The PDK used here is ASAP7 with modified .lib files: the timing, capacitance and power values were changed, while the .lef, .gds and wire RC files are unchanged. All results below are for the modified .lib, and differ from what the original PDK gives.

--- src/rtl/softmax_pkg.sv ---
// rtl/softmax_pkg.sv - shared softmax constants, state encoding and power-term helper
package softmax_pkg;

    localparam int CH_NUM_DEF = 65;
    localparam int PWR_SHIFT  = 16;
    localparam int LOGIT_W    = 8;
    localparam int PWR_W      = 24;
    localparam int EXP_W      = 8;

    typedef enum logic [1:0] {
        ST_LOAD = 2'd0,
        ST_SUM  = 2'd1,
        ST_EXP  = 2'd2,
        ST_EMIT = 2'd3
    } state_t;

    // 2^(x-m+PWR_SHIFT), or 0 once the difference drops below -PWR_SHIFT
    function automatic logic [PWR_W-1:0] pwr_term(input logic [LOGIT_W-1:0] x,
                                                  input logic [LOGIT_W-1:0] m);
        logic signed [LOGIT_W:0] d;
        d = $signed({x[LOGIT_W-1], x}) - $signed({m[LOGIT_W-1], m});
        if (d < -PWR_SHIFT) begin
            return '0;
        end
        return PWR_W'(1) << (d + PWR_SHIFT);
    endfunction

endpackage

--- src/rtl/lod24.sv ---
// rtl/lod24.sv - combinational 24-bit leading-one detector
module lod24 (
    input  logic [23:0] din,
    output logic [4:0]  pos
);

    always_comb begin
        pos = '0;
        for (int i = 0; i < 24; i++) begin
            if (din[i]) begin
                pos = 5'(i);
            end
        end
    end

endmodule

--- src/rtl/softmax_exp_accum.sv ---
// rtl/softmax_exp_accum.sv - per-cell max/power-sum accumulation and dividend replay
module softmax_exp_accum
    import softmax_pkg::*;
#(
    parameter int CH_NUM = CH_NUM_DEF
) (
    input  logic               aclk,
    input  logic               rst_n,
    input  logic               s_tvalid,
    output logic               s_tready,
    input  logic [LOGIT_W-1:0] s_tdata,
    output logic               m_tvalid,
    input  logic               m_tready,
    output logic [EXP_W-1:0]   m_divisor_exponent,
    output logic [PWR_W-1:0]   m_dividend_power,
    output logic               m_tlast
);

    localparam int AW = (CH_NUM > 1) ? $clog2(CH_NUM) : 1;
    localparam int CW = 8;
    localparam logic [CW-1:0] LAST = CW'(CH_NUM - 1);
    localparam logic [CW-1:0] NUM  = CW'(CH_NUM);

    state_t state, state_nxt;

    logic [LOGIT_W-1:0] buf_mem [0:CH_NUM-1];
    logic [LOGIT_W-1:0] rd_data;
    logic [LOGIT_W-1:0] max_q;
    logic [CW-1:0]      ch_cnt;
    logic [CW-1:0]      sum_cnt;
    logic [CW-1:0]      iss_cnt;
    logic [PWR_W-1:0]   s_q;
    logic [PWR_W:0]     s_sum;
    logic [PWR_W-1:0]   rd_term;
    logic [4:0]         lead_pos;
    logic [AW-1:0]      rd_addr;
    logic               pf_valid;
    logic               in_fire;
    logic               out_fire;
    logic               out_load;
    logic               iss;
    logic               rd_en;
    logic               acc_en;

    lod24 u_lod24 (
        .din (s_q),
        .pos (lead_pos)
    );

    always_ff @(posedge aclk) begin
        if (!rst_n) begin
            state <= ST_LOAD;
        end else begin
            state <= state_nxt;
        end
    end

    always_comb begin
        state_nxt = state;
        case (state)
            ST_LOAD: if (in_fire && ch_cnt == LAST)  state_nxt = ST_SUM;
            ST_SUM:  if (sum_cnt == NUM)             state_nxt = ST_EXP;
            ST_EXP:                                  state_nxt = ST_EMIT;
            ST_EMIT: if (out_fire && m_tlast)        state_nxt = ST_LOAD;
            default:                                 state_nxt = ST_LOAD;
        endcase
    end

    // EXP already fetches channel 0 so the first output beat is ready on EMIT entry
    always_comb begin
        s_tready = (state == ST_LOAD);
        in_fire  = s_tready && s_tvalid;
        out_fire = m_tvalid && m_tready;
        out_load = (state == ST_EMIT) && pf_valid && (!m_tvalid || m_tready);
        iss      = (state == ST_EXP) ||
                   ((state == ST_EMIT) && (iss_cnt < NUM) && (!pf_valid || out_load));
        rd_en    = ((state == ST_SUM) && (sum_cnt < NUM)) || iss;
        rd_addr  = (state == ST_SUM) ? sum_cnt[AW-1:0] : iss_cnt[AW-1:0];
        acc_en   = (state == ST_SUM) && (sum_cnt != '0);
    end

    assign rd_term = pwr_term(rd_data, max_q);
    assign s_sum   = {1'b0, s_q} + {1'b0, rd_term};

    always_ff @(posedge aclk) begin
        if (in_fire) begin
            buf_mem[ch_cnt[AW-1:0]] <= s_tdata;
        end
        if (rd_en) begin
            rd_data <= buf_mem[rd_addr];
        end
    end

    always_ff @(posedge aclk) begin
        if (!rst_n) begin
            ch_cnt             <= '0;
            sum_cnt            <= '0;
            iss_cnt            <= '0;
            max_q              <= '0;
            s_q                <= '0;
            pf_valid           <= 1'b0;
            m_tvalid           <= 1'b0;
            m_tlast            <= 1'b0;
            m_dividend_power   <= '0;
            m_divisor_exponent <= '0;
        end else begin
            if (in_fire) begin
                ch_cnt <= (ch_cnt == LAST) ? '0 : ch_cnt + 1'b1;
                if (ch_cnt == '0 || $signed(s_tdata) > $signed(max_q)) begin
                    max_q <= s_tdata;
                end
            end

            sum_cnt <= (state == ST_SUM) ? sum_cnt + 1'b1 : '0;

            if (in_fire && ch_cnt == LAST) begin
                s_q <= '0;
            end else if (acc_en) begin
                s_q <= s_sum[PWR_W] ? '1 : s_sum[PWR_W-1:0];
            end

            if (state == ST_EXP) begin
                m_divisor_exponent <= EXP_W'(lead_pos) - EXP_W'(PWR_SHIFT);
            end

            if (iss) begin
                iss_cnt <= iss_cnt + 1'b1;
            end else if (state == ST_LOAD) begin
                iss_cnt <= '0;
            end

            if (iss) begin
                pf_valid <= 1'b1;
            end else if (out_load) begin
                pf_valid <= 1'b0;
            end

            if (out_load) begin
                m_tvalid         <= 1'b1;
                m_dividend_power <= rd_term;
                m_tlast          <= (iss_cnt == NUM);
            end else if (out_fire) begin
                m_tvalid <= 1'b0;
            end
        end
    end

endmodule

--- config.mk ---
export PLATFORM = asap7
export DESIGN_NAME = softmax_exp_accum
export DESIGN_NICKNAME = d
export VERILOG_FILES = /design/src/rtl/softmax_pkg.sv /design/src/rtl/lod24.sv /design/src/rtl/softmax_exp_accum.sv
export SDC_FILE = /design/constraint.sdc
export NUM_CORES = 1
export LEC_CHECK = 0
export BUFFER_PORTS_ARGS = -buffer_cell BUFx2_ASAP7_75t_R
export CAP_MARGIN = 5
export CORE_ASPECT_RATIO = 0.9
export CORE_UTILIZATION = 34
export CORNER = TC
export CTS_CLUSTER_DIAMETER = 40
export DETAILED_ROUTE_END_ITERATION = 8
export PLACE_DENSITY = 0.5
export SLEW_MARGIN = 20
export SYNTH_ARGS = -nofsm -noshare
export SYNTH_HDL_FRONTEND = slang
export SYNTH_SLANG_ARGS = --single-unit
export TC_NLDM_LIB_FILES = /design/modified/asap7sc7p5t_AO_RVT_TT_nldm_211120.lib /design/modified/asap7sc7p5t_INVBUF_RVT_TT_nldm_220122.lib /design/modified/asap7sc7p5t_OA_RVT_TT_nldm_211120.lib /design/modified/asap7sc7p5t_SIMPLE_RVT_TT_nldm_211120.lib /design/modified/asap7sc7p5t_SEQ_RVT_TT_nldm_220123.lib
--- constraint.sdc ---
# times in ps, capacitances in fF
create_clock -name aclk -period 1820 [get_ports aclk]
set_input_delay 91 -clock aclk [delete_from_list [all_inputs] [get_ports aclk]]
set_output_delay 91 -clock aclk [all_outputs]
set_load 0.5 [all_outputs]
--- asap7_excerpts/config.mk ---
# Excerpt of asap7/config.mk
# The design's config.mk overrides what is set with ?=.
export DONT_USE_CELLS          = *x1p*_ASAP7* *xp*_ASAP7*
export DONT_USE_CELLS          += SDF* ICG*
export PLACE_DENSITY ?= 0.60
export MIN_ROUTING_LAYER       ?= M2
export MIN_CLK_ROUTING_LAYER   ?= M4
export MAX_ROUTING_LAYER       ?= M7
--- asap7_excerpts/tech.lef ---
# Excerpt of asap7/lef/asap7_tech_1x_201209.lef
LAYER M1
  TYPE ROUTING ;
  DIRECTION VERTICAL ;
  PITCH 0.036 ;
  WIDTH 0.018 ;
END M1
LAYER M2
  TYPE ROUTING ;
  DIRECTION HORIZONTAL ;
  WIDTH 0.018 ;
  PITCH 0.045 0.036 ;
END M2
LAYER M3
  TYPE ROUTING ;
  DIRECTION VERTICAL ;
  PITCH 0.036 ;
  WIDTH 0.018 ;
END M3
LAYER M4
  TYPE ROUTING ;
  DIRECTION HORIZONTAL ;
  PITCH 0.048 ;
  WIDTH 0.024 ;
END M4
LAYER M5
  TYPE ROUTING ;
  DIRECTION VERTICAL ;
  PITCH 0.048 ;
  WIDTH 0.024 ;
END M5
LAYER M6
  TYPE ROUTING ;
  DIRECTION HORIZONTAL ;
  PITCH 0.064 ;
  WIDTH 0.032 ;
END M6
LAYER M7
  TYPE ROUTING ;
  DIRECTION VERTICAL ;
  PITCH 0.064 ;
  WIDTH 0.032 ;
  TYPE ROUTING ;
  DIRECTION VERTICAL ;
END M7
# Excerpt of asap7/lef/asap7sc7p5t_28_R_1x_220121a.lef
SITE asap7sc7p5t
  CLASS CORE ;
  SIZE 0.054 BY 0.270 ;
END asap7sc7p5t
--- asap7_excerpts/setRC.tcl ---
# Excerpt of asap7/setRC.tcl
# Resistance in kohm and capacitance in fF, per um of wire. Final timing uses extracted values instead.
set_layer_rc -layer M2 -resistance 4.62311E-02 -capacitance 1.84542E-01
set_layer_rc -layer M3 -resistance 3.63251E-02 -capacitance 1.53955E-01
set_layer_rc -layer M4 -resistance 2.03083E-02 -capacitance 1.89434E-01
set_layer_rc -layer M5 -resistance 1.93005E-02 -capacitance 1.71593E-01
set_layer_rc -layer M6 -resistance 1.18619E-02 -capacitance 1.76146E-01
set_layer_rc -layer M7 -resistance 1.25311E-02 -capacitance 1.47030E-01
set_wire_rc -signal -resistance 3.23151E-02 -capacitance 1.73323E-01
set_wire_rc -clock -resistance 5.13971E-02 -capacitance 1.44549E-01
--- asap7_excerpts/modified/cells.lib ---
/* modified .lib: these are not the original PDK's values */
/* An excerpt, not the whole library; the values are the modified ones that the flow read. It holds,
   for a selection of cell families, the type with the most total area after synthesis (run 1). It
   also covers part of the worst setup path after layout (run 1). Delay tables are given for some
   arcs of that path, cut to the rows and columns near its slews and loads. Of an arc's conditions,
   only those that set its delay on the path are kept. Further tables are examples, with their first
   few index points only. Units and nominal conditions, the same in each file, are given once. Other
   cells, attributes and tables are omitted. */
/* /design/modified/asap7sc7p5t_AO_RVT_TT_nldm_211120.lib (modified) */
library (asap7sc7p5t_AO_RVT_TT_nldm_211120) {
  delay_model : table_lookup;
  capacitive_load_unit (1,ff);
  leakage_power_unit : "1pW";
  time_unit : "1ps";
  voltage_unit : "1V";
  nom_voltage : 0.7;
  lu_table_template (delay_template_7x7_x1) {
    variable_1 : input_net_transition;
    variable_2 : total_output_net_capacitance;
  }
  cell (AO21x1_ASAP7_75t_R) {
    area : 0.08748;
    leakage_power () {
      value : 242.666;
    }
    pin (Y) {
      direction : output;
      function : "(A1 * A2) + (B)";
    }
    pin (A1) {
      direction : input;
      capacitance : 0.533784;
      rise_capacitance : 0.533784;
      fall_capacitance : 0.52558;
    }
    pin (A2) {
      direction : input;
      capacitance : 0.547219;
      rise_capacitance : 0.547219;
      fall_capacitance : 0.546826;
    }
    pin (B) {
      direction : input;
      capacitance : 0.547908;
      rise_capacitance : 0.54193;
      fall_capacitance : 0.547908;
    }
  }
  cell (AOI221x1_ASAP7_75t_R) {
    area : 0.20412;
    pin (Y) {
      direction : output;
      function : "(!A1 * !B1 * !C) + (!A1 * !B2 * !C) + (!A2 * !B1 * !C) + (!A2 * !B2 * !C)";
      timing () {
        related_pin : "B1";
        timing_sense : negative_unate;
        timing_type : combinational;
        when : "(A1 * !A2 * B2 * !C)";
        cell_fall (delay_template_7x7_x1) {
          index_1 ("10, 20");
          index_2 ("2.88, 5.76");
          values ( \
            "20.6798, 33.2267", \
            "23.1349, 35.5887" \
          );
        }
      }
    }
    pin (A1) {
      direction : input;
      capacitance : 0.846986;
      rise_capacitance : 0.830947;
      fall_capacitance : 0.846986;
    }
    pin (A2) {
      direction : input;
      capacitance : 0.802044;
      rise_capacitance : 0.793716;
      fall_capacitance : 0.802044;
    }
    pin (B1) {
      direction : input;
      capacitance : 0.846682;
      rise_capacitance : 0.834737;
      fall_capacitance : 0.846682;
    }
    pin (B2) {
      direction : input;
      capacitance : 0.807461;
      rise_capacitance : 0.801504;
      fall_capacitance : 0.807461;
    }
    pin (C) {
      direction : input;
      capacitance : 0.834484;
      rise_capacitance : 0.834484;
      fall_capacitance : 0.833777;
    }
  }
}
/* /design/modified/asap7sc7p5t_INVBUF_RVT_TT_nldm_220122.lib (modified) */
library (asap7sc7p5t_INVBUF_RVT_TT_nldm_211120) {
  lu_table_template (delay_template_7x7_x1) {
    variable_1 : input_net_transition;
    variable_2 : total_output_net_capacitance;
  }
  cell (BUFx2_ASAP7_75t_R) {
    area : 0.0729;
    leakage_power () {
      value : 380.629;
    }
    pin (Y) {
      direction : output;
      function : "A";
      timing () {
        related_pin : "A";
        timing_sense : positive_unate;
        timing_type : combinational;
        cell_rise (delay_template_7x7_x1) {
          index_1 ("5, 10");
          index_2 ("1.44, 2.88");
          values ( \
            "12.6829, 15.1661", \
            "14.0143, 16.4452" \
          );
        }
      }
    }
    pin (A) {
      direction : input;
      capacitance : 0.411395;
      rise_capacitance : 0.411395;
      fall_capacitance : 0.411357;
    }
  }
  cell (INVx1_ASAP7_75t_R) {
    area : 0.04374;
    leakage_power () {
      value : 66.5064;
    }
    pin (Y) {
      direction : output;
      function : "!A";
      timing () {
        related_pin : "A";
        timing_sense : negative_unate;
        timing_type : combinational;
        cell_rise (delay_template_7x7_x1) {
          index_1 ("80, 160");
          index_2 ("0.72, 1.44, 2.88, 5.76");
          values ( \
            "22.5597, 30.0919, 41.4525, 58.122", \
            "30.5648, 40.986, 56.7753, 80.0048" \
          );
        }
      }
    }
    pin (A) {
      direction : input;
      capacitance : 0.663323;
      rise_capacitance : 0.663323;
      fall_capacitance : 0.663022;
    }
  }
}
/* /design/modified/asap7sc7p5t_OA_RVT_TT_nldm_211120.lib (modified) */
library (asap7sc7p5t_OA_RVT_TT_nldm_211120) {
  lu_table_template (delay_template_7x7_x1) {
    variable_1 : input_net_transition;
    variable_2 : total_output_net_capacitance;
  }
  cell (OA21x2_ASAP7_75t_R) {
    area : 0.10206;
    leakage_power () {
      value : 348.531;
    }
    pin (Y) {
      direction : output;
      function : "(A1 * B) + (A2 * B)";
      timing () {
        related_pin : "A1";
        timing_sense : positive_unate;
        timing_type : combinational;
        cell_fall (delay_template_7x7_x1) {
          index_1 ("40, 80");
          index_2 ("1.44, 2.88, 5.76");
          values ( \
            "22.2448, 24.6576, 28.652", \
            "26.9791, 29.5456, 33.6748" \
          );
        }
      }
    }
    pin (A1) {
      direction : input;
      capacitance : 0.465935;
      rise_capacitance : 0.459602;
      fall_capacitance : 0.465935;
    }
    pin (A2) {
      direction : input;
      capacitance : 0.491308;
      rise_capacitance : 0.490496;
      fall_capacitance : 0.491308;
    }
    pin (B) {
      direction : input;
      capacitance : 0.481029;
      rise_capacitance : 0.481029;
      fall_capacitance : 0.474693;
    }
  }
}
/* /design/modified/asap7sc7p5t_SIMPLE_RVT_TT_nldm_211120.lib (modified) */
library (asap7sc7p5t_SIMPLE_RVT_TT_nldm_211120) {
  lu_table_template (delay_template_7x7_x1) {
    variable_1 : input_net_transition;
    variable_2 : total_output_net_capacitance;
  }
  power_lut_template (power_template_7x7_x1) {
    variable_1 : input_transition_time;
    variable_2 : total_output_net_capacitance;
  }
  cell (AND2x2_ASAP7_75t_R) {
    area : 0.08748;
    leakage_power () {
      value : 392.439;
    }
    pin (Y) {
      direction : output;
      function : "(A * B)";
      internal_power () {
        related_pin : "B";
        rise_power (power_template_7x7_x1) {
          index_1 ("5, 10, 20");
          index_2 ("1.44, 2.88, 5.76");
          values ( \
            "0.185603, 0.194005, 0.202609", \
            "0.182018, 0.190328, 0.199129", \
            "0.17556, 0.180383, 0.188059" \
          );
        }
      }
    }
    pin (A) {
      direction : input;
      capacitance : 0.396327;
      rise_capacitance : 0.396327;
      fall_capacitance : 0.385484;
    }
    pin (B) {
      direction : input;
      capacitance : 0.431584;
      rise_capacitance : 0.43134;
      fall_capacitance : 0.431584;
    }
  }
  cell (AND2x4_ASAP7_75t_R) {
    area : 0.1458;
    pin (Y) {
      direction : output;
      function : "(A * B)";
      timing () {
        related_pin : "B";
        timing_sense : positive_unate;
        timing_type : combinational;
        cell_fall (delay_template_7x7_x1) {
          index_1 ("10, 20, 40");
          index_2 ("5.76, 11.52, 23.04");
          values ( \
            "28.0826, 34.5029, 46.3389", \
            "32.5058, 38.747, 50.5614", \
            "40.3001, 46.7955, 58.6602" \
          );
        }
      }
    }
    pin (A) {
      direction : input;
      capacitance : 0.838712;
      rise_capacitance : 0.838712;
      fall_capacitance : 0.820115;
    }
    pin (B) {
      direction : input;
      capacitance : 0.808862;
      rise_capacitance : 0.808069;
      fall_capacitance : 0.808862;
    }
  }
  cell (MAJx2_ASAP7_75t_R) {
    area : 0.13122;
    leakage_power () {
      value : 458.174;
    }
    pin (Y) {
      direction : output;
      function : "(A * B) + (A * C) + (B * C)";
      timing () {
        related_pin : "C";
        timing_sense : positive_unate;
        timing_type : combinational;
        when : "(!A * B)";
        cell_fall (delay_template_7x7_x1) {
          index_1 ("10, 20, 40");
          index_2 ("1.44, 2.88, 5.76");
          values ( \
            "35.0474, 39.3854, 46.527", \
            "38.5594, 42.8985, 50.0394", \
            "44.9226, 49.2479, 56.4107" \
          );
        }
      }
    }
    pin (A) {
      direction : input;
      capacitance : 0.519928;
      rise_capacitance : 0.519611;
      fall_capacitance : 0.519928;
    }
    pin (B) {
      direction : input;
      capacitance : 0.981108;
      rise_capacitance : 0.97333;
      fall_capacitance : 0.981108;
    }
    pin (C) {
      direction : input;
      capacitance : 0.834339;
      rise_capacitance : 0.834339;
      fall_capacitance : 0.833615;
    }
  }
  cell (NAND2x1_ASAP7_75t_R) {
    area : 0.08748;
    leakage_power () {
      value : 258.196;
    }
    pin (Y) {
      direction : output;
      function : "(!A) + (!B)";
      internal_power () {
        related_pin : "B";
        rise_power (power_template_7x7_x1) {
          index_1 ("5, 10, 20");
          index_2 ("0.72, 1.44, 2.88");
          values ( \
            "0.141543, 0.147174, 0.151734", \
            "0.135975, 0.140386, 0.145489", \
            "0.130466, 0.133823, 0.138907" \
          );
        }
      }
    }
    pin (A) {
      direction : input;
      capacitance : 0.970379;
      rise_capacitance : 0.970379;
      fall_capacitance : 0.934892;
    }
    pin (B) {
      direction : input;
      capacitance : 0.970524;
      rise_capacitance : 0.969066;
      fall_capacitance : 0.970524;
    }
  }
  cell (NAND3x1_ASAP7_75t_R) {
    area : 0.16038;
    pin (Y) {
      direction : output;
      function : "(!A) + (!B) + (!C)";
      timing () {
        related_pin : "B";
        timing_sense : negative_unate;
        timing_type : combinational;
        cell_rise (delay_template_7x7_x1) {
          index_1 ("5, 10, 20");
          index_2 ("0.72, 1.44");
          values ( \
            "9.98195, 12.4063", \
            "11.3013, 13.7641", \
            "14.2084, 16.6836" \
          );
        }
      }
    }
    pin (A) {
      direction : input;
      capacitance : 1.26771;
      rise_capacitance : 1.26664;
      fall_capacitance : 1.26771;
    }
    pin (B) {
      direction : input;
      capacitance : 1.23512;
      rise_capacitance : 1.23512;
      fall_capacitance : 1.18303;
    }
    pin (C) {
      direction : input;
      capacitance : 1.18384;
      rise_capacitance : 1.18384;
      fall_capacitance : 1.12682;
    }
  }
  cell (NOR2x1_ASAP7_75t_R) {
    area : 0.08748;
    leakage_power () {
      value : 120.632;
    }
    pin (Y) {
      direction : output;
      function : "(!A * !B)";
      timing () {
        related_pin : "A";
        timing_sense : negative_unate;
        timing_type : combinational;
        cell_rise (delay_template_7x7_x1) {
          index_1 ("5, 10");
          index_2 ("0.72, 1.44");
          values ( \
            "7.40693, 9.64603", \
            "8.60691, 10.8637" \
          );
        }
      }
    }
    pin (A) {
      direction : input;
      capacitance : 1.12152;
      rise_capacitance : 1.07939;
      fall_capacitance : 1.12152;
    }
    pin (B) {
      direction : input;
      capacitance : 1.13924;
      rise_capacitance : 1.13924;
      fall_capacitance : 1.13648;
    }
  }
  cell (OR3x1_ASAP7_75t_R) {
    area : 0.08748;
    leakage_power () {
      value : 209.427;
    }
    pin (Y) {
      direction : output;
      function : "(A) + (B) + (C)";
    }
    pin (A) {
      direction : input;
      capacitance : 0.644745;
      rise_capacitance : 0.644745;
      fall_capacitance : 0.642459;
    }
    pin (B) {
      direction : input;
      capacitance : 0.602838;
      rise_capacitance : 0.5905;
      fall_capacitance : 0.602838;
    }
    pin (C) {
      direction : input;
      capacitance : 0.603149;
      rise_capacitance : 0.589661;
      fall_capacitance : 0.603149;
    }
  }
  cell (OR4x1_ASAP7_75t_R) {
    area : 0.10206;
    pin (Y) {
      direction : output;
      function : "(A) + (B) + (C) + (D)";
      timing () {
        related_pin : "B";
        timing_sense : positive_unate;
        timing_type : combinational;
        cell_fall (delay_template_7x7_x1) {
          index_1 ("20, 40");
          index_2 ("1.44, 2.88");
          values ( \
            "32.4513, 37.5949", \
            "36.0603, 41.2355" \
          );
        }
      }
    }
    pin (A) {
      direction : input;
      capacitance : 0.649831;
      rise_capacitance : 0.649831;
      fall_capacitance : 0.645823;
    }
    pin (B) {
      direction : input;
      capacitance : 0.601522;
      rise_capacitance : 0.589771;
      fall_capacitance : 0.601522;
    }
    pin (C) {
      direction : input;
      capacitance : 0.597077;
      rise_capacitance : 0.585362;
      fall_capacitance : 0.597077;
    }
    pin (D) {
      direction : input;
      capacitance : 0.618283;
      rise_capacitance : 0.604723;
      fall_capacitance : 0.618283;
    }
  }
  cell (XNOR2x2_ASAP7_75t_R) {
    area : 0.16038;
    leakage_power () {
      value : 307.498;
    }
    pin (Y) {
      direction : output;
      function : "(A * B) + (!A * !B)";
      timing () {
        related_pin : "A";
        timing_sense : positive_unate;
        timing_type : combinational;
        when : "B";
        cell_rise (delay_template_7x7_x1) {
          index_1 ("5, 10, 20");
          index_2 ("1.44, 2.88");
          values ( \
            "24.802, 28.9877", \
            "26.1096, 30.2948", \
            "28.6559, 32.8271" \
          );
        }
      }
    }
    pin (A) {
      direction : input;
      capacitance : 0.982382;
      rise_capacitance : 0.978077;
      fall_capacitance : 0.982382;
    }
    pin (B) {
      direction : input;
      capacitance : 0.949751;
      rise_capacitance : 0.949751;
      fall_capacitance : 0.844128;
    }
  }
}
/* /design/modified/asap7sc7p5t_SEQ_RVT_TT_nldm_220123.lib (modified) */
library (asap7sc7p5t_SEQ_RVT_TT_nldm_220123) {
  lu_table_template (delay_template_7x7) {
    variable_1 : input_net_transition;
    variable_2 : total_output_net_capacitance;
  }
  power_lut_template (passive_power_template_7x1) {
    variable_1 : input_transition_time;
  }
  cell (DFFHQNx1_ASAP7_75t_R) {
    area : 0.2916;
    leakage_power () {
      value : 388.256;
    }
    pin (QN) {
      direction : output;
      function : "IQN";
      timing () {
        related_pin : "CLK";
        timing_sense : non_unate;
        timing_type : rising_edge;
        cell_rise (delay_template_7x7) {
          index_1 ("5, 10, 20");
          index_2 ("2.88, 5.76, 11.52");
          values ( \
            "47.7559, 58.402, 77.3098", \
            "49.1422, 59.7869, 78.6947", \
            "51.7493, 62.3948, 81.3024" \
          );
        }
      }
    }
    pin (CLK) {
      direction : input;
      capacitance : 0.408273;
      rise_capacitance : 0.408042;
      fall_capacitance : 0.408273;
      internal_power () {
        when : "(!D * !QN)";
        fall_power (passive_power_template_7x1) {
          index_1 ("5, 10, 20");
          values ( \
            "0.585314, 0.581813, 0.575796" \
          );
        }
      }
    }
    pin (D) {
      direction : input;
      capacitance : 0.480587;
      rise_capacitance : 0.480587;
      fall_capacitance : 0.477907;
    }
    ff (IQN,IQNN) {
      clocked_on : "CLK";
      next_state : "!D";
    }
  }
}
The following results are with the modified .lib, not the original.
### Cells and area after synthesis (run 1), for the excerpt's cell types

Instances and area
* DFFHQNx1: count 618, total area 180.209 µm²
* AND2x2: count 441, total area 38.579 µm²
* NAND2x1: count 424, total area 37.092 µm²
* OA21x2: count 363, total area 37.048 µm²
* AO21x1: count 399, total area 34.905 µm²
* BUFx2: count 394, total area 28.723 µm²
* OR3x1: count 249, total area 21.783 µm²
* NOR2x1: count 238, total area 20.820 µm²
* INVx1: count 127, total area 5.555 µm²
* XNOR2x2: count 32, total area 5.132 µm²
* MAJx2: count 25, total area 3.280 µm²
* OR4x1: count 24, total area 2.449 µm²
* NAND3x1: count 5, total area 0.802 µm²
* AOI221x1: count 3, total area 0.612 µm²
* AND2x4: count 3, total area 0.437 µm²
* types not in the excerpt (31): count 562, total area 63.131 µm²
* total: count 3907, total area 480.557 µm²

### Cell delays on the worst setup path of the routed design (run 1)

Loads are pin plus wire capacitance. Wire resistance can move a delay away from a plain table lookup.

* path type: reg-to-reg
* launch clock arrival: 68.2 ps

Arcs
* DFFHQNx1: pins CLK->QN, edges rise->rise, wire delay to the input 0.0 ps, input slew 10.9 ps, fanout 5, output load 5.23 fF, cell delay 57.9 ps, arrival at the output 126.1 ps
* INVx2: pins A->Y, edges rise->fall, wire delay to the input 0.2 ps, input slew 46.6 ps, fanout 6, output load 4.53 fF, cell delay 23.8 ps, arrival at the output 150.2 ps
* AND2x2: pins B->Y, edges fall->fall, wire delay to the input 0.3 ps, input slew 29.2 ps, fanout 5, output load 3.48 fF, cell delay 38.4 ps, arrival at the output 189.0 ps
* OR4x1: pins B->Y, edges fall->fall, wire delay to the input 0.3 ps, input slew 22.2 ps, fanout 2, output load 1.78 fF, cell delay 34.0 ps, arrival at the output 223.2 ps
* OAI21x1: pins B->Y, edges fall->rise, wire delay to the input 0.2 ps, input slew 17.4 ps, fanout 2, output load 2.19 fF, cell delay 9.1 ps, arrival at the output 232.6 ps
* AOI21x1: pins A2->Y, edges rise->fall, wire delay to the input 0.1 ps, input slew 25.7 ps, fanout 1, output load 0.88 fF, cell delay 9.4 ps, arrival at the output 242.1 ps
* MAJx2: pins C->Y, edges fall->fall, wire delay to the input 0.0 ps, input slew 11.2 ps, fanout 1, output load 1.39 fF, cell delay 35.2 ps, arrival at the output 277.3 ps
* MAJx2: pins C->Y, edges fall->fall, wire delay to the input 0.2 ps, input slew 16.2 ps, fanout 1, output load 1.33 fF, cell delay 36.9 ps, arrival at the output 314.4 ps
* FAx1: pins CI->CON, edges fall->rise, wire delay to the input 0.1 ps, input slew 15.0 ps, fanout 9, output load 6.70 fF, cell delay 83.7 ps, arrival at the output 398.2 ps
* FAx1: pins CON->SN, edges rise->fall, wire delay to the input 0.0 ps, input slew 166.4 ps, fanout 4, output load 2.62 fF, cell delay 64.0 ps, arrival at the output 462.2 ps
* INVx1: pins A->Y, edges fall->rise, wire delay to the input 0.2 ps, input slew 98.2 ps, fanout 3, output load 1.55 fF, cell delay 33.5 ps, arrival at the output 495.9 ps
* AND4x1: pins A->Y, edges rise->rise, wire delay to the input 0.1 ps, input slew 39.3 ps, fanout 8, output load 6.64 fF, cell delay 75.3 ps, arrival at the output 571.4 ps
* OA211x2: pins A1->Y, edges rise->rise, wire delay to the input 0.8 ps, input slew 82.3 ps, fanout 3, output load 2.13 fF, cell delay 32.4 ps, arrival at the output 604.6 ps
* AOI22x1: pins B1->Y, edges rise->fall, wire delay to the input 0.1 ps, input slew 14.2 ps, fanout 14, output load 10.92 fF, cell delay 29.0 ps, arrival at the output 633.7 ps
* OR4x1: pins A->Y, edges fall->fall, wire delay to the input 3.8 ps, input slew 69.0 ps, fanout 1, output load 1.89 fF, cell delay 41.4 ps, arrival at the output 678.9 ps
* FAx1: pins B->CON, edges fall->rise, wire delay to the input 0.2 ps, input slew 18.6 ps, fanout 2, output load 2.04 fF, cell delay 43.1 ps, arrival at the output 722.2 ps
* AOI22x1: pins A1->Y, edges rise->fall, wire delay to the input 0.1 ps, input slew 67.0 ps, fanout 1, output load 1.27 fF, cell delay 14.3 ps, arrival at the output 736.6 ps
* MAJx2: pins B->Y, edges fall->fall, wire delay to the input 0.1 ps, input slew 17.9 ps, fanout 3, output load 3.19 fF, cell delay 44.2 ps, arrival at the output 780.9 ps
* OR3x1: pins A->Y, edges fall->fall, wire delay to the input 0.6 ps, input slew 23.5 ps, fanout 2, output load 2.31 fF, cell delay 29.4 ps, arrival at the output 810.9 ps
* NAND3x1: pins B->Y, edges fall->rise, wire delay to the input 0.2 ps, input slew 18.1 ps, fanout 1, output load 1.21 fF, cell delay 15.3 ps, arrival at the output 826.4 ps
* AOI221x1: pins B1->Y, edges rise->fall, wire delay to the input 0.2 ps, input slew 18.5 ps, fanout 3, output load 3.04 fF, cell delay 23.3 ps, arrival at the output 849.9 ps
* OA21x2: pins A1->Y, edges fall->fall, wire delay to the input 0.5 ps, input slew 41.5 ps, fanout 3, output load 2.51 fF, cell delay 24.2 ps, arrival at the output 874.5 ps
* AND2x4: pins B->Y, edges fall->fall, wire delay to the input 0.1 ps, input slew 10.8 ps, fanout 12, output load 13.73 fF, cell delay 34.9 ps, arrival at the output 909.5 ps
* AND3x1: pins B->Y, edges fall->fall, wire delay to the input 0.4 ps, input slew 40.5 ps, fanout 1, output load 0.97 fF, cell delay 31.6 ps, arrival at the output 941.5 ps
* AOI211x1: pins B->Y, edges fall->rise, wire delay to the input 0.1 ps, input slew 13.0 ps, fanout 1, output load 0.58 fF, cell delay 10.7 ps, arrival at the output 952.3 ps

* data arrival time: 952.3 ps
* data required time: 1875.6 ps
* path slack: 923.2 ps

The following results are with the modified .lib, not the original.
==> results of run 1 <==
per-layer routing:
| metal | track usage | vias to the layer above | share of wire |
|---|---|---|---|
| M1 | - | 12600 | - |
| M2 | 0.229 | 18900 | 0.46 |
| M3 | 0.171 | 1330 | 0.47 |
| M4 | 0.0136 | 141 | 0.058 |
| M5 | 0.0115 | 3 | 0.015 |
| M6 | 0 | 0 | 0.00042 |
| M7 | 0 | - | 0 |
area by class of cell:
class,count,area (µm²)
sequential,618,180
clock inverter,12,1.40
inverter,132,5.86
fill,6668,916
multi-input combinational,2758,265
tap,328,9.56
timing repair buffer,65,5.37
clock buffer,67,16.8
sequential cells by signal (all words and copies together), names as in the netlist, 2 cells and up:
signal	cells
m_dividend_power	24
state	2
sum_cnt	8
s_q	24
buf_mem	520
max_q	8
m_divisor_exponent	5
iss_cnt	8
ch_cnt	8
rd_data	8
final timing paths:
kind | from | to | slack (ps) | depth (start not counted)
worst max-delay path | rd_data[2]$_DFFE_PP_ | s_q[21]$_SDFFE_PP0P_ | 923 | 23
worst min register to register | buf_mem[11][7]$_DFFE_PP_ | buf_mem[11][7]$_DFFE_PP_ | 48 | 2
worst max register to register | rd_data[2]$_DFFE_PP_ | s_q[21]$_SDFFE_PP0P_ | 923 | 23
worst min-delay path | buf_mem[11][7]$_DFFE_PP_ | buf_mem[11][7]$_DFFE_PP_ | 48 | 2
logic make-up (layout without fill, tap and decap cells):
kind of cell / after synthesis / in the layout / synth area share
compound gates: 1086 / 1086 / 0.233
xor+xnor: 43 / 43 / 0.0144
fa+ha+maj: 28 / 28 / 0.00810
buf+inv: 531 / 276 / 0.0735
flops: 618 / 618 / 0.375
simple gates: 1601 / 1601 / 0.296
worst reg2reg max path, delay by kind of cell, from the launching register on:
| kind | cells | stage delay (ps) |
|---|---|---|
| flip-flops | 1 | 58 |
| AND/OR/NAND/NOR | 8 | 306 |
| buffers and inverters | 2 | 58 |
| AO/OA/AOI/OAI | 8 | 154 |
| adder cells (fa/ha/maj) | 5 | 308 |
power groups by stage:
stage	Combinational [mW]	Clock (mW)	Sequential [mW]
finish	0.0809	0.318	0.446
global route	0.0845	0.336	0.446
CTS	0.0805	0.323	0.446
detailed placement	0.0802	0	0.455
global placement	0.0805	0	0.455
floorplan	0.0741	0	0.453
placed cells by master (no fill, tap or decap), types with 32 or more instances in the layout:
master / instances
OA21x2: 363
DFFHQNx1: 618
XNOR2x2: 32
AND2x2: 441
AND4x1: 33
NAND2x1: 424
INVx1: 126
OA211x2: 210
NOR2x1: 238
AO21x1: 397
AND3x1: 117
AOI21x1: 47
BUFx2: 57
OR3x1: 249
BUFx16f: 45
OR2x2: 39
==> results_tabular.tex, run 1 <==
\begin{tabular}{lr}
\hline
Metric & Value \\
\hline
\multicolumn{2}{l}{\textbf{STA}} \\
Post-route setup slack & between 900 and 1000 ps \\
Clock Skews & 8.51 ps \\
Final clock period utilization by the worst path & 0.493 \\
Achievable Freq & roughly 1100 MHz \\
Tightest hold margin & 47.7 ps \\
Shortest period the worst path allows & between 800 and 900 ps \\
Count of pins over their slew limit & 0 \\
Final sum of negative setup slack & 0 ps \\
Unrepaired setup endpoints after global routing & false \\
Normalized max-slew margin & 0.0760 \\
Final setup vio count & 0 \\
Final-report hold violation count & 0 \\
Slew at the pin closest to its max-slew limit & 296 ps \\
\multicolumn{2}{l}{\textbf{GRT}} \\
Overall overflow remaining after global route & 0 \\
Maximum number of pins on one net before global-route repair & 137 \\
Global-route wire length before repair & between 15000 and 20000 µm \\
Total global-route track usage & 0.0874 \\
Via count of the first global-routing pass & 28400 \\
\multicolumn{2}{l}{\textbf{Worst setup path}} \\
Highest net fanout along the worst path & 14 \\
CP max stage delay & approximately 150 ps \\
Buffering stage count on the worst path with inverters included & 2 \\
Type of destination of the critical path & register \\
Class of the most critical setup path & reg2reg \\
Arrival time at the worst endpoint & 952 ps \\
Cell mode on critical path & MAJx2 \\
Worst setup SP type & register \\
Critical-path cell with the highest stage delay & FAx1 \\
Required time worst endpoint & approximately 1900 ps \\
CP Cell Sequence & INVx2, AND2x2, OR4x1, OAI21x1, AOI21x1, MAJx2, MAJx2, FAx1, INVx1, AND4x1, OA211x2, AOI22x1, OR4x1, FAx1, AOI22x1, MAJx2, OR3x1, NAND3x1, AOI221x1, OA21x2, AND2x4, AND3x1, AOI211x1 \\
Top delay family on crit path & adder cells \\
\multicolumn{2}{l}{\textbf{Clock tree}} \\
Clock slew at the register clock pins of the worst setup and hold paths & 11 ps \\
Clock Sinks & 618 \\
Hold\_buf cts & 0 \\
Post-CTS repair timing setup buffer count & 0 \\
CTS tree & built \\
Max H-tree Level & 2 \\
Total clock buffers created by CTS & 44 \\
Source-to-sink clock delay at the later pin of the worst-skew pair & between 70 and 80 ps \\
Clock buffer depth & 3 \\
Buffer cell driving the clock tree root & BUFx8 \\
Post-cts gate resize count & 0 \\
\multicolumn{2}{l}{\textbf{Run}} \\
Max-Cap Viols & 0 \\
\multicolumn{2}{l}{\textbf{Route}} \\
Final Routed Wirelength & 11900 µm \\
Avg WL per Cell & 2.98 µm \\
Wire length the detailed router placed on M2 & 5480 µm \\
Total number of vias & 32900 \\
Routed wire length on M4 & 683 µm \\
Iteration-0 DRC Markers & 717 \\
Number of vias per cell & roughly 8.3 \\
Final ANT Viol Nets & 0 \\
DRC violation count after routing & 0 \\
Length of the first detailed-routing pass in iterations & 6 \\
Routed length on M3 & $\sim$5500 µm \\
\multicolumn{2}{l}{\textbf{Power and ir drop}} \\
Net switching power & 0.191 mW \\
Reported leakage power & 1080 nW \\
Post-layout power & 0.845 mW \\
Reg power frac & 0.528 \\
Clock group share of total power & 0.376 \\
Combinational group share of total power & 0.096 \\
Internal Pwr Total & 0.652 mW \\
Switching Share & 0.227 \\
Peak ir drop on the vdd network & 0.570 mV \\
Cell area power density & 1740 nW/µm² \\
\multicolumn{2}{l}{\textbf{Synthesis}} \\
Syn. warnings & 1 \\
Count of state elements after synthesis & 618 \\
Number of library cell types mapped by synthesis & 46 \\
Portion of the post-synthesis area used by sequential elements & 0.375 \\
Most used DFF post-synth & DFFHQNx1 \\
Post-synth top area cell & DFFHQNx1 \\
Proportion of register bits with asynchronous set or reset after synthesis & 0 \\
Avg Cell Area, Syn & about 0.12 µm² \\
Leading cell types by count after synthesis & DFFHQNx1 (618), AND2x2 (441), NAND2x1 (424) \\
Number of cells produced by synthesis & 3907 \\
Cell Area, Synth & roughly 480 µm² \\
Share of Yosys cell area claimed by the top area cell type & 0.375 \\
Total nets after synthesis & 3922 \\
Most instantiated library cell after synthesis & DFFHQNx1 \\
Dominant cells by area after synthesis & DFFHQNx1 (38\%), AND2x2 (8.0\%), NAND2x1 (7.7\%) \\
\multicolumn{2}{l}{\textbf{Place}} \\
Final RePlAce weighted congestion & 0.584 \\
Total cell area at the placement stage & 466 µm² \\
Number of cells after detailed placement & 3901 \\
Worst slack, placed & 934 ps \\
Detailed placer's ending HPWL & 7130 µm \\
Port bufs & 46 \\
\multicolumn{2}{l}{\textbf{Status}} \\
Run status & finished, final reports clean \\
\multicolumn{2}{l}{\textbf{Final layout}} \\
Nets & roughly 3600 \\
Final cell area excluding filler cells & 484 µm² \\
Final core area utilization & 0.346 \\
Fraction of final layout cells with drive strength greater than 1 & 0.354 \\
Antenna cell count & 0 \\
Area Growth Syn to Fin & 0.777\% \\
Post-route insts no fill & 3980 \\
\multicolumn{2}{l}{\textbf{Floorplanning}} \\
Core footprint & 1400 µm² \\
Overall die width & 41.6 µm \\
Die span in y & $\sim$38 µm \\
Starting utilization of the core area & 0.343 \\
I/O pin cnt & 47 \\
Number of placement rows & 131 \\
Die ar. & 1570 µm² \\
\multicolumn{2}{l}{\textbf{Min path}} \\
Type of the worst min-delay path & reg2reg \\
\hline
\end{tabular}
Note: power is estimated with default switching activity, not from simulation.
==> run 2, diff against run 1 <==
--- a/config.mk
+++ b/config.mk
@@ -5,6 +5,7 @@
 export SDC_FILE = /design/constraint.sdc
 export NUM_CORES = 1
 export LEC_CHECK = 0
+export ABC_AREA = 1
 export BUFFER_PORTS_ARGS = -buffer_cell BUFx2_ASAP7_75t_R
 export CAP_MARGIN = 5
 export CORE_ASPECT_RATIO = 0.9
==> constraint.sdc (replaced) <==
# times in ps, capacitances in fF
create_clock -name aclk -period 870 [get_ports aclk]
set_input_delay 43.5 -clock aclk [delete_from_list [all_inputs] [get_ports aclk]]
set_output_delay 43.5 -clock aclk [all_outputs]
set_load 0.5 [all_outputs]
The following results are with the modified .lib, not the original.
==> results_tabular.tex, run 2 <==
\begin{tabular}{lr}
\hline
Metric & Value \\
\hline
\multicolumn{2}{l}{\textbf{Route}} \\
Number of vias per cell & 8.19 \\
Final Routed Wirelength & 12300 µm \\
DRC violation count after routing & 0 \\
Length of the first detailed-routing pass in iterations & 4 \\
Iteration-0 DRC Markers & 630 \\
Avg WL per Cell & $\sim$3.0 µm \\
Final ANT Viol Nets & 0 \\
Total number of vias & 33100 \\
\multicolumn{2}{l}{\textbf{Run}} \\
Max-Cap Viols & 0 \\
\multicolumn{2}{l}{\textbf{Floorplanning}} \\
Overall die width & 41.4 µm \\
Core footprint & 1390 µm² \\
Starting utilization of the core area & 0.342 \\
I/O pin cnt & between 40 and 50 \\
Number of placement rows & 131 \\
Die ar. & 1550 µm² \\
Die span in y & 37.5 µm \\
\multicolumn{2}{l}{\textbf{Final layout}} \\
Commonest non-fill, non-tap cell in the layout & AO21x1 \\
Final core area utilization & 0.348 \\
Flip-flop count of the largest register, all copies and words added & 520 \\
Area Growth Syn to Fin & 1.96\% \\
Final cell area excluding filler cells & between 400 and 500 µm² \\
Antenna cell count & 0 \\
Nets & 3699 \\
Commonest cells after routing, fill and taps aside & AO21x1 (868), DFFHQNx1 (618), NAND2x1 (548) \\
Filler cells & roughly 6600 \\
Post-route insts no fill & 4040 \\
Fraction of final layout cells with drive strength greater than 1 & 0.192 \\
\multicolumn{2}{l}{\textbf{Power and ir drop}} \\
Post-layout power & 1.64 mW \\
Reported leakage power & 1000 nW \\
Peak ir drop on the vdd network & 1.57 mV \\
Cell area power density & 3380 nW/µm² \\
\multicolumn{2}{l}{\textbf{STA}} \\
Shortest period the worst path allows & a little over 700 ps \\
Final clock period utilization by the worst path & 0.834 \\
Final sum of negative setup slack & 0 ps \\
Unrepaired setup endpoints after global routing & false \\
Tightest hold margin & 12.8 ps \\
Count of pins over their slew limit & 0 \\
Normalized max-slew margin & 0.261 \\
Slew at the pin closest to its max-slew limit & 236 ps \\
Final-report hold violation count & 0 \\
Clock Skews & about 8.3 ps \\
Final setup vio count & 0 \\
Post-route setup slack & 145 ps \\
Achievable Freq & 1380 MHz \\
\multicolumn{2}{l}{\textbf{Synthesis}} \\
Share of Yosys cell area claimed by the top area cell type & 0.379 \\
Most used DFF post-synth & DFFHQNx1 \\
Most instantiated library cell after synthesis & AO21x1 \\
Number of library cell types mapped by synthesis & 45 \\
Number of cells produced by synthesis & 3883 \\
Cell Area, Synth & 475 µm² \\
Portion of the post-synthesis area used by sequential elements & 0.379 \\
Syn. warnings & 1 \\
Count of state elements after synthesis & $\sim$620 \\
Total nets after synthesis & 3898 \\
Avg Cell Area, Syn & around 0.12 µm² \\
Leading cell types by count after synthesis & AO21x1 (869), DFFHQNx1 (618), NAND2x1 (548) \\
Proportion of register bits with asynchronous set or reset after synthesis & 0 \\
Dominant cells by area after synthesis & DFFHQNx1 (38\%), AO21x1 (16\%), NAND2x1 (10\%) \\
Post-synth top area cell & DFFHQNx1 \\
\multicolumn{2}{l}{\textbf{Clock tree}} \\
Max H-tree Level & 2 \\
Clock buffer depth & 3 \\
Clock Sinks & 618 \\
Post-cts gate resize count & 0 \\
Total clock buffers created by CTS & 43 \\
Source-to-sink clock delay at the later pin of the worst-skew pair & 72 ps \\
Clock slew at the register clock pins of the worst setup and hold paths & 11 ps \\
CTS tree & built \\
Buffer cell driving the clock tree root & BUFx8 \\
\multicolumn{2}{l}{\textbf{GRT}} \\
Via count of the first global-routing pass & around 28000 \\
Maximum number of pins on one net before global-route repair & 134 \\
Total global-route track usage & 0.0921 \\
Overall overflow remaining after global route & 0 \\
Global-route wire length before repair & 17700 µm \\
\multicolumn{2}{l}{\textbf{Worst setup path}} \\
Worst setup SP type & register \\
Highest net fanout along the worst path & 21 \\
Class of the most critical setup path & reg2reg \\
Cell mode on critical path & OAI21x1 \\
CP max stage delay & approximately 110 ps \\
Top delay family on crit path & compound AO/OA/AOI/OAI gates \\
CP Cell Sequence & NOR2x1, INVx1, OAI21x1, OAI21x1, AO221x1, OA21x2, FAx1, OAI21x1, NAND2x2, INVx1, NAND3x1, FAx1, NAND3x1, AOI21x1, AOI21x1, OAI21x1, AOI21x1, OAI21x1, NOR2x2, AOI21x1 \\
Arrival time at the worst endpoint & $\sim$780 ps \\
Buffering stage count on the worst path with inverters included & 2 \\
Required time worst endpoint & 925 ps \\
Critical-path cell with the highest stage delay & FAx1 \\
Type of destination of the critical path & register \\
\multicolumn{2}{l}{\textbf{Min path}} \\
Type of the worst min-delay path & in2reg \\
\multicolumn{2}{l}{\textbf{Status}} \\
Run status & finished, final reports clean \\
\multicolumn{2}{l}{\textbf{Place}} \\
Detailed placer's ending HPWL & 7600 µm \\
Worst slack, placed & 151 ps \\
Total cell area at the placement stage & 467 µm² \\
Port bufs & 46 \\
Final RePlAce weighted congestion & 0.571 \\
Number of cells after detailed placement & 3962 \\
\hline
\end{tabular}
-- run 2: cell type report --
class / count / area (µm²) / share of cell area
inverters: 282 / 12.8 / 0.0265
clock inverters: 12 / 1.68 / 0.00346
multi-input cells: 2645 / 257 / 0.531
well taps: 328 / 9.56 / 0.0197
repair buffers: 94 / 8.33 / 0.0172
clock buffers: 61 / 14.9 / 0.0307
flip-flops and latches: 618 / 180 / 0.372
-- run 2: kinds of logic after synthesis --
group	synth area share
XOR/XNOR	0.00742
AND/OR/NAND/NOR	0.196
AO/OA/AOI/OAI	0.336
buffers and inverters	0.0798
adder cells (fa/ha/maj)	0.00184
flip-flops	0.379
-- run 2: final timing paths --
path / slack, ps / endpoint / startpoint / depth (start not counted)
setup / recovery: 145 / s_q[4]$_SDFFE_PP0P_ / max_q[2]$_SDFFE_PN0P_ / 20
setup reg to reg: 145 / s_q[4]$_SDFFE_PP0P_ / max_q[2]$_SDFFE_PN0P_ / 20
hold reg to reg: 46 / buf_mem[54][0]$_DFFE_PP_ / buf_mem[54][0]$_DFFE_PP_ / 2
hold / removal: 13 / m_tvalid$_SDFFE_PN0P_ / m_tready / 4
-- run 2: layer usage --
layer / wire length, µm / track usage / vias to the layer above
M1: - / - / 12600
M2: 5780 / 0.251 / 19100
M3: 5520 / 0.173 / 1352
M4: 813 / 0.0136 / 107
M5: 179 / 0.0119 / 0
M6: 0 / 0 / 0
M7: 0 / 0 / -
-- run 2: power breakdown --
group          switching (mW)  internal [mW]
registers              0.0114          0.893
logic                  0.0692         0.0441
clock network           0.290          0.329
-- run 2: worst min-delay path, cell delays in order --
cell	delay [ps]
BUFx2	10
BUFx2	13
NOR2x1	10
OA21x2	17
-- run 2: timing repair --
action,CTS,global route
hold buffers,3,0
setup buffers,0,0
hold endpoints to repair,3,0
==> run 3, diff against run 2 <==
--- a/config.mk
+++ b/config.mk
@@ -5,7 +5,7 @@
 export SDC_FILE = /design/constraint.sdc
 export NUM_CORES = 1
 export LEC_CHECK = 0
-export ABC_AREA = 1
+export ABC_AREA = 0
 export BUFFER_PORTS_ARGS = -buffer_cell BUFx2_ASAP7_75t_R
 export CAP_MARGIN = 5
 export CORE_ASPECT_RATIO = 0.9
@@ -13,7 +13,7 @@
 export CORNER = TC
 export CTS_CLUSTER_DIAMETER = 40
 export DETAILED_ROUTE_END_ITERATION = 8
-export PLACE_DENSITY = 0.5
+export PLACE_DENSITY = 0.51
 export SLEW_MARGIN = 20
 export SYNTH_ARGS = -nofsm -noshare
 export SYNTH_HDL_FRONTEND = slang
==> constraint.sdc (replaced) <==
# times in ps, capacitances in fF
create_clock -name aclk -period 590 [get_ports aclk]
set_input_delay 29.5 -clock aclk [delete_from_list [all_inputs] [get_ports aclk]]
set_output_delay 29.5 -clock aclk [all_outputs]
set_load 0.5 [all_outputs]
The following results are with the modified .lib, not the original.
==> results_tabular.tex, run 3 (synthesis results as in run 1) <==
\begin{tabular}{lr}
\hline
Metric & Value \\
\hline
\multicolumn{2}{l}{\textbf{Status}} \\
Run status & finished, violations left \\
Failing checks & negative setup slack \\
\multicolumn{2}{l}{\textbf{Worst setup path}} \\
Critical-path cell with the highest stage delay & FAx1 \\
Worst setup SP type & register \\
Highest net fanout along the worst path & 5 \\
Class of the most critical setup path & reg2reg \\
CP max stage delay & 59 ps \\
Required time worst endpoint & between 600 and 700 ps \\
Cell mode on critical path & BUFx3 \\
Type of destination of the critical path & register \\
Arrival time at the worst endpoint & around 700 ps \\
\multicolumn{2}{l}{\textbf{Route}} \\
Final Routed Wirelength & 12100 µm \\
Iteration-0 DRC Markers & 617 \\
Number of vias per cell & 8.05 \\
DRC violation count after routing & 0 \\
Length of the first detailed-routing pass in iterations & 4 \\
Routed wire length on M4 & 800 µm \\
Total number of vias & $\sim$34000 \\
Final ANT Viol Nets & 0 \\
Avg WL per Cell & 2.87 µm \\
Wire length the detailed router placed on M2 & 5520 µm \\
Routed length on M3 & 5590 µm \\
\multicolumn{2}{l}{\textbf{Power and ir drop}} \\
Cell area power density & 5210 nW/µm² \\
Peak ir drop on the vdd network & $\sim$2.1 mV \\
Reported leakage power & around 1200 nW \\
\multicolumn{2}{l}{\textbf{Floorplanning}} \\
I/O pin cnt & 47 \\
Number of placement rows & 131 \\
Die span in y & $\sim$38 µm \\
Core footprint & 1400 µm² \\
Overall die width & roughly 42 µm \\
Die ar. & 1570 µm² \\
Starting utilization of the core area & 0.343 \\
\multicolumn{2}{l}{\textbf{STA}} \\
Final setup vio count & 24 \\
Slew at the pin closest to its max-slew limit & 218 ps \\
Normalized max-slew margin & 0.319 \\
Count of pins over their slew limit & 0 \\
Unrepaired setup endpoints after global routing & true \\
Post-route setup slack & -69.6 ps \\
Achievable Freq & about 1500 MHz \\
Final clock period utilization by the worst path & 1.12 \\
Final sum of negative setup slack & -1456 ps \\
Final-report hold violation count & 0 \\
Shortest period the worst path allows & 660 ps \\
Clock Skews & $\sim$7 ps \\
\multicolumn{2}{l}{\textbf{Final layout}} \\
Antenna cell count & 0 \\
Fraction of final layout cells with drive strength greater than 1 & 0.395 \\
Flip-flop count of the largest register, all copies and words added & 520 \\
Area Growth Syn to Fin & 5.31\% \\
Commonest cells after routing, fill and taps aside & DFFHQNx1 (618), AND2x2 (440), NAND2x1 (423) \\
Commonest non-fill, non-tap cell in the layout & DFFHQNx1 \\
Final core area utilization & 0.361 \\
Nets & 3870 \\
\multicolumn{2}{l}{\textbf{Place}} \\
Port bufs & 46 \\
Detailed placer's ending HPWL & 7920 µm \\
Worst slack, placed & -74.7 ps \\
Final RePlAce weighted congestion & 0.584 \\
\multicolumn{2}{l}{\textbf{Clock tree}} \\
Max H-tree Level & 2 \\
Total clock buffers created by CTS & 44 \\
Clock slew at the register clock pins of the worst setup and hold paths & roughly 10 ps \\
Clock buffer depth & 3 \\
Source-to-sink clock delay at the later pin of the worst-skew pair & 70 ps \\
Buffer cell driving the clock tree root & BUFx8 \\
CTS tree & built \\
Clock Sinks & 618 \\
\multicolumn{2}{l}{\textbf{GRT}} \\
Via count of the first global-routing pass & 28700 \\
Overall overflow remaining after global route & 0 \\
Maximum number of pins on one net before global-route repair & 67 \\
Total global-route track usage & 0.0888 \\
Global-route wire length before repair & 17500 µm \\
\multicolumn{2}{l}{\textbf{Min path}} \\
Type of the worst min-delay path & in2reg \\
\multicolumn{2}{l}{\textbf{Run}} \\
Max-Cap Viols & 0 \\
\hline
\end{tabular}
-- run 3: metal layers --
metal / vias to the layer above / part of all wire / GRT usage
M7: - / 0 / 0
M5: 4 / 0.015 / 0.0116
M3: 1576 / 0.46 / 0.172
M4: 136 / 0.066 / 0.0145
M1: 13000 / - / -
M2: 19200 / 0.46 / 0.234
M6: 0 / 0.000083 / 0
-- run 3: area by class of cell --
class                      count  area (µm²)
clock inverter                15        1.57
timing repair buffer         301        26.5
clock buffer                  65        16.5
fill                        6763         894
inverter                     132        5.89
tap                          328        9.56
sequential                   618         180
multi-input combinational   2758         266
-- run 3: final timing paths --
| path | cells after the start | slack [ps] | endpoint | from |
|---|---|---|---|---|
| hold reg to reg | 2 | 48 | buf_mem[27][7]$_DFFE_PP_ | buf_mem[27][7]$_DFFE_PP_ |
| setup reg to reg | 27 | -70 | s_q[22]$_SDFFE_PP0P_ | rd_data[2]$_DFFE_PP_ |
| setup / recovery | 27 | -70 | s_q[22]$_SDFFE_PP0P_ | rd_data[2]$_DFFE_PP_ |
| hold / removal | 3 | 10 | buf_mem[49][2]$_DFFE_PP_ | s_tdata[2] |
-- run 3: critical path, delay by kind of cell, from the launching register on --
kind                     cells  cell delay [ps]
flip-flops                   1               47
buffers and inverters        6               92
AND/OR/NAND/NOR              8              213
AO/OA/AOI/OAI                8              104
adder cells (fa/ha/maj)      5              191
-- run 3: per-stage QoR --
stage               instance area [µm²]  hold WS [ps]  total power [mW]  std cells
global route                        506          4.44              2.70       4217
CTS                                 506          2.79              2.65       4211
global placement                    485          47.6              1.68       4109
floorplan                           481          44.3              1.62       3907
finish                              506          9.64              2.64       4217
detailed placement                  485          47.8              1.68       4109
-- run 3: repair_timing --
action                                 4_1_cts  5_1_grt
hold buffers                                11        0
pin swaps                                   16       10
resized for setup                            7        0
cloned                                       0        0
setup endpoints to repair                   24       24
setup buffers                               11        6
endpoints found under the hold margin       94        0
-- run 3: power breakdown --
| part | switching [mW] | total, mW | leakage [nW] | internal (mW) |
|---|---|---|---|---|
| Sequential | 0.0254 | 1.37 | 224 | 1.35 |
| Combinational | 0.142 | 0.291 | 909 | 0.148 |
| Clock | 0.433 | 0.974 | 72.6 | 0.540 |
